File: src/rtl/mem_access_unit_if.sv
// Request, store-data, memory and load-result signals of mem_access_unit.
// master = requester/memory side, slave = the access unit.
interface mem_access_unit_if #(
  parameter int ADDR_W    = 32,
  parameter int MAX_BEATS = 16
);
  localparam int BEAT_W = $clog2(MAX_BEATS + 1);

  logic              req_valid;
  logic              req_ready;
  logic [ADDR_W-1:0] req_addr;
  logic              req_write;
  logic [1:0]        req_size;
  logic              req_signed;
  logic [BEAT_W-1:0] req_beats;
  logic              abort;
  logic [31:0]       wr_data;
  logic              wr_pop;
  logic [ADDR_W-1:0] mem_addr;
  logic              mem_read_en;
  logic              mem_write_en;
  logic [1:0]        mem_size;
  logic [31:0]       mem_wdata;
  logic [31:0]       mem_rdata;
  logic              mem_ready;
  logic              rd_valid;
  logic [31:0]       rd_data;
  logic [BEAT_W-1:0] rd_beat;
  logic              busy;
  logic              done;

  modport master (
    output req_valid, req_addr, req_write, req_size, req_signed, req_beats, abort,
           wr_data, mem_rdata, mem_ready,
    input  req_ready, wr_pop, mem_addr, mem_read_en, mem_write_en, mem_size, mem_wdata,
           rd_valid, rd_data, rd_beat, busy, done
  );

  modport slave (
    input  req_valid, req_addr, req_write, req_size, req_signed, req_beats, abort,
           wr_data, mem_rdata, mem_ready,
    output req_ready, wr_pop, mem_addr, mem_read_en, mem_write_en, mem_size, mem_wdata,
           rd_valid, rd_data, rd_beat, busy, done
  );
endinterface

File: src/rtl/mem_access_unit.sv
// Burst load/store sequencer with lane replication and load formatting.
// Define MEM_ALIGN_QUIRK_EN for ARM7TDMI-style misaligned load rotation.
module mem_access_unit #(
  parameter int ADDR_W    = 32,
  parameter int MAX_BEATS = 16
) (
  input  logic              clk,
  input  logic              reset,
  mem_access_unit_if.slave  bus
);
  localparam int BEAT_W = $clog2(MAX_BEATS + 1);

  typedef enum logic [1:0] {S_IDLE, S_ACCESS, S_DONE} state_t;

  state_t            r_state, w_next;
  logic [ADDR_W-1:0] r_addr;
  logic              r_write, r_signed, r_rd_valid;
  logic [1:0]        r_size;
  logic [BEAT_W-1:0] r_beats, r_beat, r_rd_beat;
  logic [31:0]       r_rd_data;

  logic              w_beat_done, w_last;
  logic              w_idle, w_busy, w_done, w_rd_en, w_wr_en;
  logic [1:0]        w_size;
  logic [BEAT_W-1:0] w_nbeats;
  logic [ADDR_W-1:0] w_addr_raw;
  logic [7:0]        w_byte;
  logic [15:0]       w_half;
  logic [31:0]       w_rd_fmt, w_wdata;

  // Reserved size folds into word; bursts only make sense for words.
  assign w_size = (bus.req_size == 2'd3) ? 2'd2 : bus.req_size;

  always_comb begin
    w_nbeats = bus.req_beats;
    if (bus.req_beats == '0 || (bus.req_beats > BEAT_W'(1) && w_size != 2'd2))
      w_nbeats = BEAT_W'(1);
    else if (bus.req_beats > BEAT_W'(MAX_BEATS))
      w_nbeats = BEAT_W'(MAX_BEATS);
  end

  // abort wins over a same-cycle mem_ready: the beat is dropped
  assign w_beat_done = (r_state == S_ACCESS) && bus.mem_ready && !bus.abort;
  assign w_last      = (r_beat == r_beats - BEAT_W'(1));

  always_ff @(posedge clk) begin
    if (reset) r_state <= S_IDLE;
    else       r_state <= w_next;
  end

  always_comb begin
    w_next  = r_state;
    w_idle  = 1'b0;
    w_busy  = 1'b1;
    w_done  = 1'b0;
    w_rd_en = 1'b0;
    w_wr_en = 1'b0;
    case (r_state)
      S_IDLE: begin
        w_idle = 1'b1;
        w_busy = 1'b0;
        if (bus.req_valid) w_next = S_ACCESS;
      end
      S_ACCESS: begin
        w_rd_en = !r_write;
        w_wr_en = r_write;
        if (bus.abort)                 w_next = S_IDLE;
        else if (w_beat_done && w_last) w_next = S_DONE;
      end
      S_DONE: begin
        w_done = 1'b1;
        w_next = S_IDLE;
      end
      default: w_next = S_IDLE;
    endcase
  end

  always_ff @(posedge clk) begin
    if (reset) begin
      r_addr     <= '0;
      r_write    <= 1'b0;
      r_signed   <= 1'b0;
      r_size     <= 2'd0;
      r_beats    <= '0;
      r_beat     <= '0;
      r_rd_valid <= 1'b0;
      r_rd_data  <= '0;
      r_rd_beat  <= '0;
    end else begin
      r_rd_valid <= w_beat_done && !r_write;
      if (r_state == S_IDLE && bus.req_valid) begin
        r_addr   <= bus.req_addr;
        r_write  <= bus.req_write;
        r_signed <= bus.req_signed;
        r_size   <= w_size;
        r_beats  <= w_nbeats;
        r_beat   <= '0;
      end else if (w_beat_done && !w_last) begin
        r_beat <= r_beat + BEAT_W'(1);
      end
      if (w_beat_done && !r_write) begin
        r_rd_data <= w_rd_fmt;
        r_rd_beat <= r_beat;
      end
    end
  end

  assign w_addr_raw = r_addr + (ADDR_W'(r_beat) << 2);
  assign w_byte     = bus.mem_rdata[{r_addr[1:0], 3'b000} +: 8];
  assign w_half     = r_addr[1] ? bus.mem_rdata[31:16] : bus.mem_rdata[15:0];

`ifdef MEM_ALIGN_QUIRK_EN
  logic [31:0] w_rot;

  assign bus.mem_addr = w_addr_raw;

  always_comb begin
    case (r_addr[1:0])
      2'd0:    w_rot = bus.mem_rdata;
      2'd1:    w_rot = {bus.mem_rdata[7:0],  bus.mem_rdata[31:8]};
      2'd2:    w_rot = {bus.mem_rdata[15:0], bus.mem_rdata[31:16]};
      default: w_rot = {bus.mem_rdata[23:0], bus.mem_rdata[31:24]};
    endcase
  end

  always_comb begin
    case (r_size)
      2'd0: w_rd_fmt = {{24{r_signed & w_byte[7]}}, w_byte};
      2'd1: begin
        if (r_addr[0])
          w_rd_fmt = r_signed ? {{24{w_byte[7]}}, w_byte} : {16'h0, bus.mem_rdata[23:8]};
        else
          w_rd_fmt = {{16{r_signed & w_half[15]}}, w_half};
      end
      default: w_rd_fmt = w_rot;
    endcase
  end
`else
  always_comb begin
    bus.mem_addr = w_addr_raw;
    if (r_size == 2'd2)      bus.mem_addr[1:0] = 2'b00;
    else if (r_size == 2'd1) bus.mem_addr[0]   = 1'b0;
  end

  always_comb begin
    case (r_size)
      2'd0:    w_rd_fmt = {{24{r_signed & w_byte[7]}}, w_byte};
      2'd1:    w_rd_fmt = {{16{r_signed & w_half[15]}}, w_half};
      default: w_rd_fmt = bus.mem_rdata;
    endcase
  end
`endif

  always_comb begin
    case (r_size)
      2'd0:    w_wdata = {4{bus.wr_data[7:0]}};
      2'd1:    w_wdata = {2{bus.wr_data[15:0]}};
      default: w_wdata = bus.wr_data;
    endcase
  end

  // Control outputs are held low for the whole reset window, not just after the edge.
  assign bus.req_ready    = !reset && w_idle;
  assign bus.busy         = !reset && w_busy;
  assign bus.done         = !reset && w_done;
  assign bus.mem_read_en  = !reset && w_rd_en;
  assign bus.mem_write_en = !reset && w_wr_en;
  assign bus.wr_pop       = !reset && w_beat_done && r_write;
  assign bus.rd_valid     = !reset && r_rd_valid;
  assign bus.rd_data      = r_rd_data;
  assign bus.rd_beat      = r_rd_beat;
  assign bus.mem_size     = r_size;
  assign bus.mem_wdata    = w_wdata;
endmodule
File: src/flat_wrapper.sv
// flat-port wrapper written by rule: the top's interface ports become plain ports
module mem_access_unit_flat 
#(
  parameter int ADDR_W    = 32,
  parameter int MAX_BEATS = 16
)
  (clk, reset, bus_req_valid, bus_req_addr, bus_req_write, bus_req_size, bus_req_signed, bus_req_beats, bus_abort, bus_wr_data, bus_mem_rdata, bus_mem_ready, bus_req_ready, bus_wr_pop, bus_mem_addr, bus_mem_read_en, bus_mem_write_en, bus_mem_size, bus_mem_wdata, bus_rd_valid, bus_rd_data, bus_rd_beat, bus_busy, bus_done);
  mem_access_unit_if #(.ADDR_W(ADDR_W), .MAX_BEATS(MAX_BEATS)) bus_i ();
  input  logic clk;
  input  logic reset;
  input wire logic [$bits(bus_i.req_valid)-1:0] bus_req_valid;
  input wire logic [$bits(bus_i.req_addr)-1:0] bus_req_addr;
  input wire logic [$bits(bus_i.req_write)-1:0] bus_req_write;
  input wire logic [$bits(bus_i.req_size)-1:0] bus_req_size;
  input wire logic [$bits(bus_i.req_signed)-1:0] bus_req_signed;
  input wire logic [$bits(bus_i.req_beats)-1:0] bus_req_beats;
  input wire logic [$bits(bus_i.abort)-1:0] bus_abort;
  input wire logic [$bits(bus_i.wr_data)-1:0] bus_wr_data;
  input wire logic [$bits(bus_i.mem_rdata)-1:0] bus_mem_rdata;
  input wire logic [$bits(bus_i.mem_ready)-1:0] bus_mem_ready;
  output wire logic [$bits(bus_i.req_ready)-1:0] bus_req_ready;
  output wire logic [$bits(bus_i.wr_pop)-1:0] bus_wr_pop;
  output wire logic [$bits(bus_i.mem_addr)-1:0] bus_mem_addr;
  output wire logic [$bits(bus_i.mem_read_en)-1:0] bus_mem_read_en;
  output wire logic [$bits(bus_i.mem_write_en)-1:0] bus_mem_write_en;
  output wire logic [$bits(bus_i.mem_size)-1:0] bus_mem_size;
  output wire logic [$bits(bus_i.mem_wdata)-1:0] bus_mem_wdata;
  output wire logic [$bits(bus_i.rd_valid)-1:0] bus_rd_valid;
  output wire logic [$bits(bus_i.rd_data)-1:0] bus_rd_data;
  output wire logic [$bits(bus_i.rd_beat)-1:0] bus_rd_beat;
  output wire logic [$bits(bus_i.busy)-1:0] bus_busy;
  output wire logic [$bits(bus_i.done)-1:0] bus_done;
  assign bus_i.req_valid = bus_req_valid;
  assign bus_i.req_addr = bus_req_addr;
  assign bus_i.req_write = bus_req_write;
  assign bus_i.req_size = bus_req_size;
  assign bus_i.req_signed = bus_req_signed;
  assign bus_i.req_beats = bus_req_beats;
  assign bus_i.abort = bus_abort;
  assign bus_i.wr_data = bus_wr_data;
  assign bus_i.mem_rdata = bus_mem_rdata;
  assign bus_i.mem_ready = bus_mem_ready;
  assign bus_req_ready = bus_i.req_ready;
  assign bus_wr_pop = bus_i.wr_pop;
  assign bus_mem_addr = bus_i.mem_addr;
  assign bus_mem_read_en = bus_i.mem_read_en;
  assign bus_mem_write_en = bus_i.mem_write_en;
  assign bus_mem_size = bus_i.mem_size;
  assign bus_mem_wdata = bus_i.mem_wdata;
  assign bus_rd_valid = bus_i.rd_valid;
  assign bus_rd_data = bus_i.rd_data;
  assign bus_rd_beat = bus_i.rd_beat;
  assign bus_busy = bus_i.busy;
  assign bus_done = bus_i.done;
  mem_access_unit #(.ADDR_W(ADDR_W), .MAX_BEATS(MAX_BEATS)) u_core (.clk(clk), .reset(reset), .bus(bus_i));
endmodule
File: config.mk
export PLATFORM = ihp-sg13g2
export DESIGN_NAME = mem_access_unit_flat
export DESIGN_NICKNAME = d
export VERILOG_FILES = /design/src/rtl/mem_access_unit_if.sv /design/src/rtl/mem_access_unit.sv /design/src/flat_wrapper.sv
export SDC_FILE = /design/constraint.sdc
export NUM_CORES = 1
export LEC_CHECK = 0
export ABC_CLOCK_PERIOD_IN_PS = 1700
export BUFFER_PORTS_ARGS = -buffer_cell sg13g2_buf_2
export CAP_MARGIN = 25
export CORE_ASPECT_RATIO = 1.75
export CORE_UTILIZATION = 52
export CTS_CLUSTER_SIZE = 4
export DETAILED_ROUTE_END_ITERATION = 6
export HOLD_SLACK_MARGIN = 0.15
export PLACE_DENSITY = 0.85
export SETUP_SLACK_MARGIN = 0.2
export SLEW_MARGIN = 20
export SYNTH_ARGS = -nofsm -noshare
export SYNTH_HDL_FRONTEND = slang
export SYNTH_SLANG_ARGS = --single-unit
export TNS_END_PERCENT = 1
File: constraint.sdc
create_clock -name clk -period 1.7 [get_ports clk]
set_input_delay 0.255 -clock clk [delete_from_list [all_inputs] [get_ports clk]]
set_output_delay 0.255 -clock clk [all_outputs]
set_load 0.005 [all_outputs]
==> reports/metrics.cfg, run 1 <==
[synth]
yosysUniqueCellTypes=33
ys_top_cells_by_area=dfrbpq_1 43%, nand2_1 9.7%, a21oi_1 6.3%
synth-seq-cells=86
synth_top_cell_area_share=0.435
netlist.top_cell.by_area=dfrbpq_1
synth.yosys.seq_area_share=0.435
yosysWarningCount=1
syn-instance-count=658
syn_avg_cell_area_um2=14.7
post_synth_instance_area_um2=9690

[setup_path]
worst-endpoint-required_ns=1.44
timing.critical_path.from_type=register
reg2reg_to=u_core.r_beat[4]
worst-r2r-cell-count=8
setup.worst_path.end_class=output pin
worst-endpoint-arrival_ns=1.63
worst_setup_path_startpoint=u_core.r_addr[18]
reg2reg_slack_ns=0.32
cp_max_fo=5
worst_r2r_startpoint=u_core.r_beat[3]
critPathCapture=bus_mem_addr[30]
critPathKind=reg2out

[timing]
grt_setup_unrepaired=true
pins_over_their_fanout_limit=1
slew-limit-headroom=0.856
min_period_ns=1.88
tightestPinTransition_ns=0.362
post-route-period-util=1.11
fmax_mhz=532
timing_hold_violations_final=0
postLayoutSetupSlackWorst_ns=-0.180
setup_viol=23
finalMaxSlewViolations=0
fin_skew_ns=0.0133

[floorplan]
floorplan.rows=47
design.core.area_um2=18200
well_tap_count=0
dieHeight_um=216
floorplan.die_area_um2=29800
top_level_ports=220
dieWidth_um=138
starting_utilization_of_the_core_area=0.531

[outcome]
failing_checks=max-fanout violations, negative setup slack
result_of_the_run=finished, violations left

[place]
hpwlAfterDp_mm=20.0
globalplace.congestion=0.585
port_buffers=219

[layout]
antenna-diode-count=0
fillerInstances=754
final_nets=1157
final_common_cell=buf_2
drive_above_1_share=0.281
fin_util=0.770
multiInputGateArea_um2=4760
most-common-layout-cells=228 x buf_2, 125 x nand2_1, 86 x tiehi
sequential_cell_area_um2=4250
synthToLayoutAreaGrowth_pct=45.1

[global_routing]
number_of_global_route_vias_before_repair=5735
grt_start_max_net_pins=17
first_pass_grt_wire_length_mm=40.8
grt.overflow.total=0
grt_use_total=0.124
grt_antenna_before_repair=0

[clock_network]
tritoncts=built
insertion_delay_ns=0.30
cts_root_buf=buf_8
clock_sinks=86
h-tree-depth=4
clk_path_buf_depth=2
path_clk_slew_ns=0.03
cts_inserted_buffers=17

[routing]
drt-wirelength-per-cell_um=26.4
antenna_left=0
routed-via-count=6011
drt_first_pass_iters=4
finalWirelength_mm=27.9
drt_first_iter_violations=405
drcViolationCount=0
route.detailed.vias_per_inst=5.70

[pwr]
fin_total_pwr_mw=5.66
irDropWorstVdd_mv=9.12
pwr_density_cell_nw_per_um2=403
static-leakage-power_nw=376

[run]
maxCapViolations=0

[min_path]
worst_hold_path_type=in2reg
worst_hold_startpoint=bus_mem_rdata[25]

[timing repair]
item,4_1_cts,5_1_grt
hold buffers,43,2
resized for setup,22,30
setup buffers,16,5
pin swaps,14,15
endpoints found under the hold margin,43,2
setup endpoints to repair,42,46
gates cloned,0,0
[power breakdown]
group / switching, mW / internal [mW]
Sequential: 0.0483 / 2.85
Clock: 0.671 / 1.43
Combinational: 0.327 / 0.337
[registers in the layout, summed over array words and instances, names as in the netlist]
| signal | count |
|---|---|
| u_core.bus.mem_size | 2 |
| u_core.bus.rd_beat | 5 |
| u_core.bus.rd_data | 32 |
| u_core.r_addr | 32 |
| u_core.r_beat | 5 |
| u_core.r_beats | 5 |
| u_core.r_rd_valid | 1 |
| u_core.r_signed | 1 |
| u_core.r_state | 2 |
| u_core.r_write | 1 |
[cell type report]
type / instances / area share
Sequential cell: 86 / 0.302
Inverter: 38 / 0.0150
Clock buffer: 17 / 0.0533
Timing Repair Buffer: 348 / 0.243
Multi-Input combinational cell: 470 / 0.338
Clock inverter: 10 / 0.00387
Tie cell: 86 / 0.0444
[synthesized netlist by cell type]
cell type / number
nor3_1: 17
nand3b_1: 1
a221oi_1: 33
a21o_1: 11
tiehi: 1
and4_1: 3
nand2_1: 130
or2_1: 1
nand3_1: 17
buf_16: 1
and3_1: 4
nor2b_2: 1
buf_8: 2
buf_4: 5
and2_1: 16
o21ai_1: 19
nor2_1: 36
a21oi_2: 3
xor2_1: 11
inv_1: 38
buf_2: 5
a22oi_1: 10
nor4_2: 1
xnor2_1: 26
or2_2: 1
buf_1: 50
mux2_1: 22
nand2_2: 2
nand4_1: 7
dfrbpq_1: 86
nor2b_1: 25
a21oi_1: 67
nand2b_1: 6
[routing by layer]
| layer | vias to the layer above | track usage | routed length (µm) |
|---|---|---|---|
| Metal5 | - | 0 | 5 |
| Metal2 | 2734 | 0.352 | 15100 |
| Metal1 | 2981 | - | - |
| Metal4 | 4 | 0.00658 | 1950 |
| Metal3 | 292 | 0.166 | 10900 |
[kinds of logic (layout without fill, tap and decap cells)]
family          count (synthesis)  after routing  synth area share
simple gates                  268            268             0.227
xor+xnor                       37             37            0.0554
mux                            22             22            0.0412
compound gates                143            143             0.160
other cells                     1             86          0.000749
flops                          86             86             0.435
buf+inv                       101            413            0.0805
[worst min-delay path by stage]
stage                     slack (ns)                      to  cells past startpoint
after floorplan                 0.28       u_core.r_beats[4]                      2
after global placement          0.29   u_core.bus.rd_beat[0]                      2
after detailed placement        0.29  u_core.bus.rd_data[29]                      2
after CTS                       0.15       u_core.r_addr[29]                      3
after global routing            0.15  u_core.bus.rd_data[28]                      3
final                           0.17  u_core.bus.rd_data[25]                      3
[metrics by stage]
step	setup WS [ns]	hold slack (ns)	cell area (µm²)	setup TNS (ns)	cells
floorplan	0.325	0.281	10300	0	743
global placement	0.122	0.286	12200	0	962
detailed placement	0.0895	0.291	12200	0	962
CTS	-0.118	0.150	13900	-1.48	1048
global route	-0.261	0.150	14100	-4.40	1055
finish	-0.180	0.167	14100	-2.18	1055
[critical path, cell delays in order (launching register included)]
cell and delay, ns:
dfrbpq_2 0.21, and4_1 0.19, and2_2 0.14, and3_1 0.17
nand3_1 0.20, nor3_1 0.16, xor2_1 0.15, buf_2 0.11
(Power assumes the default switching activity.)
==> inputs of run 2 (changes only) <==
--- a/config.mk
+++ b/config.mk
@@ -5,15 +5,18 @@
 export SDC_FILE = /design/constraint.sdc
 export NUM_CORES = 1
 export LEC_CHECK = 0
+export ABC_AREA = 1
 export ABC_CLOCK_PERIOD_IN_PS = 1700
 export BUFFER_PORTS_ARGS = -buffer_cell sg13g2_buf_2
 export CAP_MARGIN = 25
+export CELL_PAD_IN_SITES_DETAIL_PLACEMENT = 2
+export CELL_PAD_IN_SITES_GLOBAL_PLACEMENT = 2
 export CORE_ASPECT_RATIO = 1.75
-export CORE_UTILIZATION = 52
+export CORE_UTILIZATION = 30
 export CTS_CLUSTER_SIZE = 4
 export DETAILED_ROUTE_END_ITERATION = 6
 export HOLD_SLACK_MARGIN = 0.15
-export PLACE_DENSITY = 0.85
+export PLACE_DENSITY = 0.84
 export SETUP_SLACK_MARGIN = 0.2
 export SLEW_MARGIN = 20
 export SYNTH_ARGS = -nofsm -noshare
==> run 2 against run 1 <==
Effect of this change:
- first-iteration DRC count is 35% lower
- wire length is 8.5% higher
- largest power group unchanged
- sequential share of layout area is 1.7 points higher
- register-to-register slack worse by 0.08 ns
- die area is 48% higher
- clock power is 2% higher
- via count is 9.1% lower
- combinational power is 4.8% higher
- sequential cell count stayed put
- the flow still finishes with violations (max-fanout violations, negative setup slack)
- global-route usage is 3.2 points lower
- setup slack worse by 0.94 ns
- final area is 5.7% lower
==> reports/metrics.cfg, run 2 <==
[outcome]
result_of_the_run=finished, violations left
failing_checks=max-fanout violations, negative setup slack

[setup_path]
worst_r2r_startpoint=u_core.r_beats[0]
reg2reg_slack_ns=0.24  ; -0.08 ns
worst_setup_path_startpoint=u_core.r_beat[1]
worst-endpoint-arrival_ns=2.56  ; +0.93 ns
critPathKind=reg2out
worst-endpoint-required_ns=1.44  ; about the same
worst_path_max_delay_cell=dfrbpq_1
reg2reg_to=u_core.r_beat[3]
critPathCapture=bus_mem_addr[31]
timing.critical_path.from_type=register
cp_max_fo=5  ; unchanged
cp_cell_sequence=nor2_2, o21ai_1, nand2_2, nand2_2, nand2_2, nand3_1, nand4_1, nor3_2, nand4_1, buf_2, nor3_2, nand4_1, buf_2, nor3_2, nand4_1, nor3_2, nand3_1, nand2_1, nand2_1, buf_2
worst-r2r-cell-count=11  ; +3
critical-path-max-stage-delay_ns=0.20  ; about the same
setup.worst_path.end_class=output pin

[clock_network]
cts_inserted_buffers=17  ; unchanged
insertion_delay_ns=0.30  ; about the same
h-tree-depth=4  ; unchanged
tritoncts=built
cts_root_buf=buf_8
path_clk_slew_ns=0.03  ; about the same
clock_sinks=86  ; unchanged
clk_path_buf_depth=2  ; unchanged

[routing]
finalWirelength_mm=30.2  ; +8.5%
routed-via-count=5464  ; -9.1%
drt_first_iter_violations=265  ; -35%
route.detailed.vias_per_inst=5.30  ; -7.0%
antenna_left=0  ; unchanged
drt_first_pass_iters=4  ; unchanged
drcViolationCount=0  ; unchanged
drt-wirelength-per-cell_um=29.3  ; +11%

[timing]
min_period_ns=2.82  ; +0.936 ns
timing_hold_violations_final=0  ; unchanged
pins_over_their_fanout_limit=1  ; unchanged
fin_skew_ns=0.00625  ; -0.00709 ns
fmax_mhz=355  ; -33%
slew-limit-headroom=0.824  ; -0.0311
finalMaxSlewViolations=0  ; unchanged
postLayoutSetupSlackWorst_ns=-1.12  ; -0.936 ns
tightestPinTransition_ns=0.440  ; +0.0780 ns
post-route-period-util=1.66  ; +0.551
setup_viol=22  ; -4.3%
grt_setup_unrepaired=true

[pwr]
comb_pwr_share=0.121  ; +0.004
static-leakage-power_nw=1070  ; +180%
irDropWorstVdd_mv=7.96  ; -13%
power_frac_clock=0.373  ; +0.003
part_of_the_total_power_dissipated_in_sequential_elements=0.506  ; -0.006
power_report.internal_total_mw=4.60  ; -0.20%
pwr_density_cell_nw_per_um2=434  ; +7.8%
swShare=0.200  ; +0.0146
p_sw_mw=1.15  ; +9.7%
fin_total_pwr_mw=5.75  ; +1.6%

[floorplan]
design.core.area_um2=29700  ; +63%
well_tap_count=0  ; unchanged
dieWidth_um=166  ; +20%
floorplan.die_area_um2=44100  ; +48%
starting_utilization_of_the_core_area=0.305  ; -0.226
floorplan.rows=60  ; +28%
dieHeight_um=265  ; +23%
top_level_ports=220  ; unchanged

[synth]
ys_top_cells_by_area=dfrbpq_1 47%, a21oi_1 10%, o21ai_1 10%
syn_avg_cell_area_um2=14.5  ; -1.7%
synth.yosys.seq_area_share=0.465  ; +0.0303
synth_top_cell_area_share=0.465  ; +0.0303
yosys_most_used_dff=dfrbpq_1
synth.most_common_cell=a21oi_1
post_synth_instance_area_um2=9060  ; -6.5%
yosysWarningCount=1  ; unchanged
synth_common_cells=104 x a21oi_1, 100 x o21ai_1, 86 x dfrbpq_1, 68 x inv_1, 63 x nand2_1
yosysUniqueCellTypes=25  ; -24%
syn-instance-count=626  ; -4.9%
synth-seq-cells=86  ; unchanged
netlist.top_cell.by_area=dfrbpq_1

[layout]
layoutNonFillerInstCount=1031  ; -2.3%
drive_above_1_share=0.282  ; +0.00168
fin_util=0.446  ; -0.324
fillerInstances=2101  ; +180%
most-common-layout-cells=234 x buf_2, 104 x a21oi_1, 100 x o21ai_1
synthToLayoutAreaGrowth_pct=46.4
final_nets=1133  ; -2.1%
antenna-diode-count=0  ; unchanged
final_common_cell=buf_2
postLayoutCellArea_um2=13300  ; -5.7%

[global_routing]
number_of_global_route_vias_before_repair=5999  ; +4.6%
grt.overflow.total=0  ; unchanged
grt_use_total=0.0924  ; -0.0318
grt_start_max_net_pins=17  ; unchanged
first_pass_grt_wire_length_mm=45.1  ; +11%
groute.layer.metal2.usage=0.254  ; -0.0980
grt_antenna_before_repair=0  ; unchanged
groute.layer.metal3.usage=0.131  ; -0.0347
metal4_usage=0  ; -0.00658
grt.busiest_layer=Metal2

[place]
placed_area_um2=12000  ; -1.5%
dpl.cell_count=981  ; +2.0%
hpwlAfterDp_mm=24.4  ; +22%
port_buffers=219  ; unchanged
preCtsSetupSlack_ns=-0.913  ; -1.00 ns
globalplace.congestion=0.642  ; +9.8%

[min_path]
worst_hold_path_type=in2reg

[run]
maxCapViolations=0  ; unchanged

-- run 2: changes by cell type after synthesis, sizes merged, moves of 16 or more --
| cell | previous run | this run |
|---|---|---|
| nand2 | 132 | 67 |
| inv | 38 | 68 |
| a221oi | 33 | 14 |
| nor2b | 26 | 10 |
| a21oi | 70 | 104 |
| o21ai | 19 | 100 |
-- run 2: stage by stage --
step / hold WS, ns / setup TNS, ns
final: 0.172 / -14.81
after global placement: 0.291 / -7.72
after global routing: 0.154 / -19.85
after floorplan: 0.276 / -8.37
after detailed placement: 0.302 / -9.41
after CTS: 0.150 / -15.49
-- run 2: per-layer routing --
layer	routed length, µm	up-vias
Metal2	17500	2528
Metal3	12500	43
Metal5	0	-
Metal4	241	0
Metal1	-	2893
-- run 2: how the worst min path moves through the flow --
stage | from | end | depth (start not counted)
floorplan | u_core.r_addr[17] | u_core.r_addr[17] | 2
global placement | u_core.r_addr[6] | u_core.r_addr[6] | 2
detailed placement | u_core.r_addr[31] | u_core.r_addr[31] | 2
CTS | bus_req_size[1] | u_core.r_beats[1] | 3
global route | bus_req_beats[2] | u_core.r_beats[2] | 3
finish | bus_req_addr[31] | u_core.r_addr[31] | 3
-- run 2: what timing repair did --
item	CTS	global route
pin swaps	6	15
endpoints found under the hold margin	14	1
setup endpoints to repair	53	69
hold buffers	14	1
setup buffers	5	3
resized for setup	14	27
-- run 2: cell families after synthesis --
| logic type | after synthesis | share of synthesized area |
|---|---|---|
| AND/OR/NAND/NOR | 157 | 0.146 |
| XOR/XNOR | 25 | 0.0401 |
| flip-flops | 86 | 0.465 |
| buffers and inverters | 122 | 0.0896 |
| multiplexers | 14 | 0.0281 |
| other | 1 | 0.000801 |
| AO/OA/AOI/OAI | 221 | 0.230 |
-- run 2: area by class of cell --
type | instances | area, µm² | area share
tie | 86 | 624 | 0.0471
timing repair buffer | 347 | 3150 | 0.237
inverter | 68 | 372 | 0.0281
clock inverter | 10 | 54.4 | 0.00411
multi-input combinational | 417 | 4080 | 0.308
sequential | 86 | 4220 | 0.319
clock buffer | 17 | 749 | 0.0565
-- run 2: power groups by stage --
stage	clock network, mW	logic [mW]	registers [mW]
2_1_floorplan	0	0.313	2.92
3_3_place_gp	0	0.643	2.93
3_5_place_dp	0	0.660	2.93
4_1_cts	2.18	0.690	2.91
5_1_grt	2.27	0.781	2.92
6_report	2.14	0.697	2.91
-- run 2: critical path: cells and delay by family, from the launching register on --
family | cells | cell delay (ns)
flops | 1 | 0.20
compound gates | 1 | 0.14
simple gates | 16 | 1.59
buf+inv | 3 | 0.31
==> inputs of run 3 (changes only) <==
--- a/config.mk
+++ b/config.mk
@@ -16,7 +16,7 @@
 export CTS_CLUSTER_SIZE = 4
 export DETAILED_ROUTE_END_ITERATION = 6
 export HOLD_SLACK_MARGIN = 0.15
-export PLACE_DENSITY = 0.84
+export PLACE_DENSITY_LB_ADDON = 0.1
 export SETUP_SLACK_MARGIN = 0.2
 export SLEW_MARGIN = 20
 export SYNTH_ARGS = -nofsm -noshare
==> run 3 against run 2 <==
Effect of this change:
- the run still ends with max-fanout violations, negative setup slack unresolved
- sequential cell count is the same
- power is essentially flat
- via count grew 0.92%
- non-clock buffer count shrank 9
- clock skew grew 0.0020 ns
- global-route usage grew 0.12 points
- register-to-register slack gained 0.05 ns
- critical path depth is the same
- wire length grew 0.66%
- hold slack lost 0.0032 ns
- die area is the same
- sequential power is essentially flat
- critical endpoint unchanged
==> reports/metrics.cfg, run 3 (synthesized netlist as in run 2, its figures left out) <==
[timing]
pins_over_their_fanout_limit=1  ; unchanged
fin_skew_ns=0.00824  ; +0.00199 ns
grt_setup_unrepaired=true
tightestPinTransition_ns=0.455  ; +0.0143 ns
finalMaxSlewViolations=0  ; unchanged
postLayoutSetupSlackWorst_ns=-1.13  ; -0.00945 ns
fmax_mhz=354  ; -0.33%
post-route-period-util=1.66  ; +0.00556
min_period_ns=2.83  ; +0.00945 ns
slew-limit-headroom=0.819  ; -0.00571
timing.setup.tns_ns=-14.53  ; +0.281 ns
setup_viol=22  ; unchanged
timing_hold_violations_final=0  ; unchanged

[clock_network]
clk_path_buf_depth=2  ; unchanged
tritoncts=built
cts_inserted_buffers=17  ; unchanged
cts_root_buf=buf_8
path_clk_slew_ns=0.03  ; about the same
insertion_delay_ns=0.30  ; about the same
h-tree-depth=4  ; unchanged
clock_sinks=86  ; unchanged

[setup_path]
critical-path-max-stage-delay_ns=0.19  ; about the same
worst-r2r-cell-count=13  ; +2
cp_max_fo=5  ; unchanged
reg2reg_slack_ns=0.29  ; +0.05 ns
reg2reg_to=u_core.r_beat[4]
worst-endpoint-required_ns=1.44  ; about the same
critPathKind=reg2out
cp_cell_sequence=nand2_2, o21ai_1, nand2_2, nand2_2, nand2_2, nand3_1, nand4_1, buf_2, nor3_2, nand4_1, buf_2, nor3_2, nand4_1, nor3_2, nand4_1, nor3_2, nand3_1, nand2_1, nand2_1, buf_2
setup.worst_path.end_class=output pin
timing.critical_path.from_type=register
worst-endpoint-arrival_ns=2.57  ; about the same
worst_path_max_delay_cell=dfrbpq_2
worst_r2r_startpoint=u_core.r_beat[4]

[routing]
route.detailed.vias_per_inst=5.40  ; +1.8%
metal2_wl_mm=16.4  ; -6.5%
routed-wl-metal4_um=297  ; +23%
metal3_length_mm=13.7  ; +10%
drt_first_pass_iters=4  ; unchanged
antenna_left=0  ; unchanged
drcViolationCount=0  ; unchanged
routed-via-count=5514  ; +0.92%
drt-wirelength-per-cell_um=29.8  ; +1.5%
drt_first_iter_violations=255  ; -3.8%
finalWirelength_mm=30.4  ; +0.66%

[min_path]
worst_hold_path_type=in2reg
hold_end=u_core.r_addr[24]
worstHoldPathCells=3  ; unchanged
worst_hold_startpoint=bus_req_addr[24]

[floorplan]
floorplan.die_area_um2=44100  ; unchanged
well_tap_count=0  ; unchanged
top_level_ports=220  ; unchanged
dieHeight_um=265  ; unchanged
floorplan.rows=60  ; unchanged
design.core.area_um2=29700  ; unchanged
dieWidth_um=166  ; unchanged
starting_utilization_of_the_core_area=0.305  ; unchanged

[pwr]
static-leakage-power_nw=1070  ; +0.66%
power_frac_clock=0.371  ; -0.002
comb_pwr_share=0.122  ; about the same
swShare=0.199  ; -0.000382
part_of_the_total_power_dissipated_in_sequential_elements=0.506  ; about the same
p_sw_mw=1.14  ; -0.29%
pwr_density_cell_nw_per_um2=437  ; +0.72%
power_report.internal_total_mw=4.60  ; about the same
irDropWorstVdd_mv=6.01  ; -25%

[global_routing]
first_pass_grt_wire_length_mm=45.6  ; +1.2%
grt_antenna_before_repair=0  ; unchanged
grt_start_max_net_pins=17  ; unchanged
number_of_global_route_vias_before_repair=6161  ; +2.7%
grt_use_total=0.0936  ; +0.00117
grt.overflow.total=0  ; unchanged

[layout]
drive_above_1_share=0.280  ; -0.00241
fin_util=0.442  ; -0.00360
most-common-layout-cells=232 x buf_2, 104 x a21oi_1, 100 x o21ai_1
fillerInstances=2093  ; -0.38%
sequential_cell_area_um2=4220  ; unchanged
antenna-diode-count=0  ; unchanged
final_nets=1124  ; -0.79%
multiInputGateArea_um2=4080  ; -0.22%
final_common_cell=buf_2
synthToLayoutAreaGrowth_pct=45.2

[place]
port_buffers=219  ; unchanged
hpwlAfterDp_mm=25.8  ; +5.5%
globalplace.congestion=0.621  ; -3.2%

[run]
maxCapViolations=0  ; unchanged

[outcome]
result_of_the_run=finished, violations left
failing_checks=max-fanout violations, negative setup slack

## run 3: final cells by class
cell class                      count  area share
Sequential cell                    86       0.321
Inverter                           68      0.0283
Timing Repair Buffer              338       0.232
Clock buffer                       17      0.0570
Clock inverter                     10     0.00414
Multi-Input combinational cell    417       0.310
Tie cell                           86      0.0475
## run 3: how the worst max path moves through the flow
| stage | start | to | cells past startpoint |
|---|---|---|---|
| after CTS | u_core.r_beat[0] | bus_mem_addr[31] | 20 |
| after detailed placement | u_core.r_beat[0] | bus_mem_addr[31] | 19 |
| final | u_core.r_beat[0] | bus_mem_addr[31] | 20 |
| after global routing | u_core.r_addr[3] | bus_mem_addr[31] | 20 |
| after floorplan | u_core.r_beat[0] | bus_mem_addr[31] | 18 |
| after global placement | u_core.r_beat[0] | bus_mem_addr[31] | 19 |
## run 3: metrics by stage
step	std cells	total power, mW	worst slack (ns)	hold WS (ns)	area [µm²]
CTS	1017	5.78	-1.15	0.151	13000
global placement	983	3.58	-0.753	0.295	12100
finish	1022	5.74	-1.13	0.168	13100
global route	1022	5.96	-1.42	0.154	13100
floorplan	711	3.23	-0.893	0.276	9670
detailed placement	983	3.61	-0.845	0.300	12100
## run 3: power by group through the flow
| stage | logic (mW) | registers [mW] | clock network [mW] |
|---|---|---|---|
| after floorplan | 0.313 | 2.92 | 0 |
| after global placement | 0.653 | 2.93 | 0 |
| after detailed placement | 0.678 | 2.93 | 0 |
| after CTS | 0.693 | 2.91 | 2.18 |
| after global routing | 0.784 | 2.91 | 2.26 |
| final | 0.702 | 2.91 | 2.13 |
## run 3: what timing repair did
item / in CTS / in global routing
hold buffers: 6 / 3
resized for setup: 14 / 20
endpoints found under the setup margin: 56 / 59
endpoints found under the hold margin: 6 / 3
setup buffers: 1 / 2
pin swaps: 1 / 9
## run 3: worst max-delay path, delay by kind of cell (launching register included)
kind / cells / cell delay [ns]
AND/OR/NAND/NOR: 16 / 1.66
AO/OA/AOI/OAI: 1 / 0.13
flip-flops: 1 / 0.19
buffers and inverters: 3 / 0.30
## run 3: routing by layer
metal,GRT usage,part of all wire
Metal3,0.146,0.45
Metal4,0.000941,0.0098
Metal5,0,0.000033
Metal2,0.238,0.54
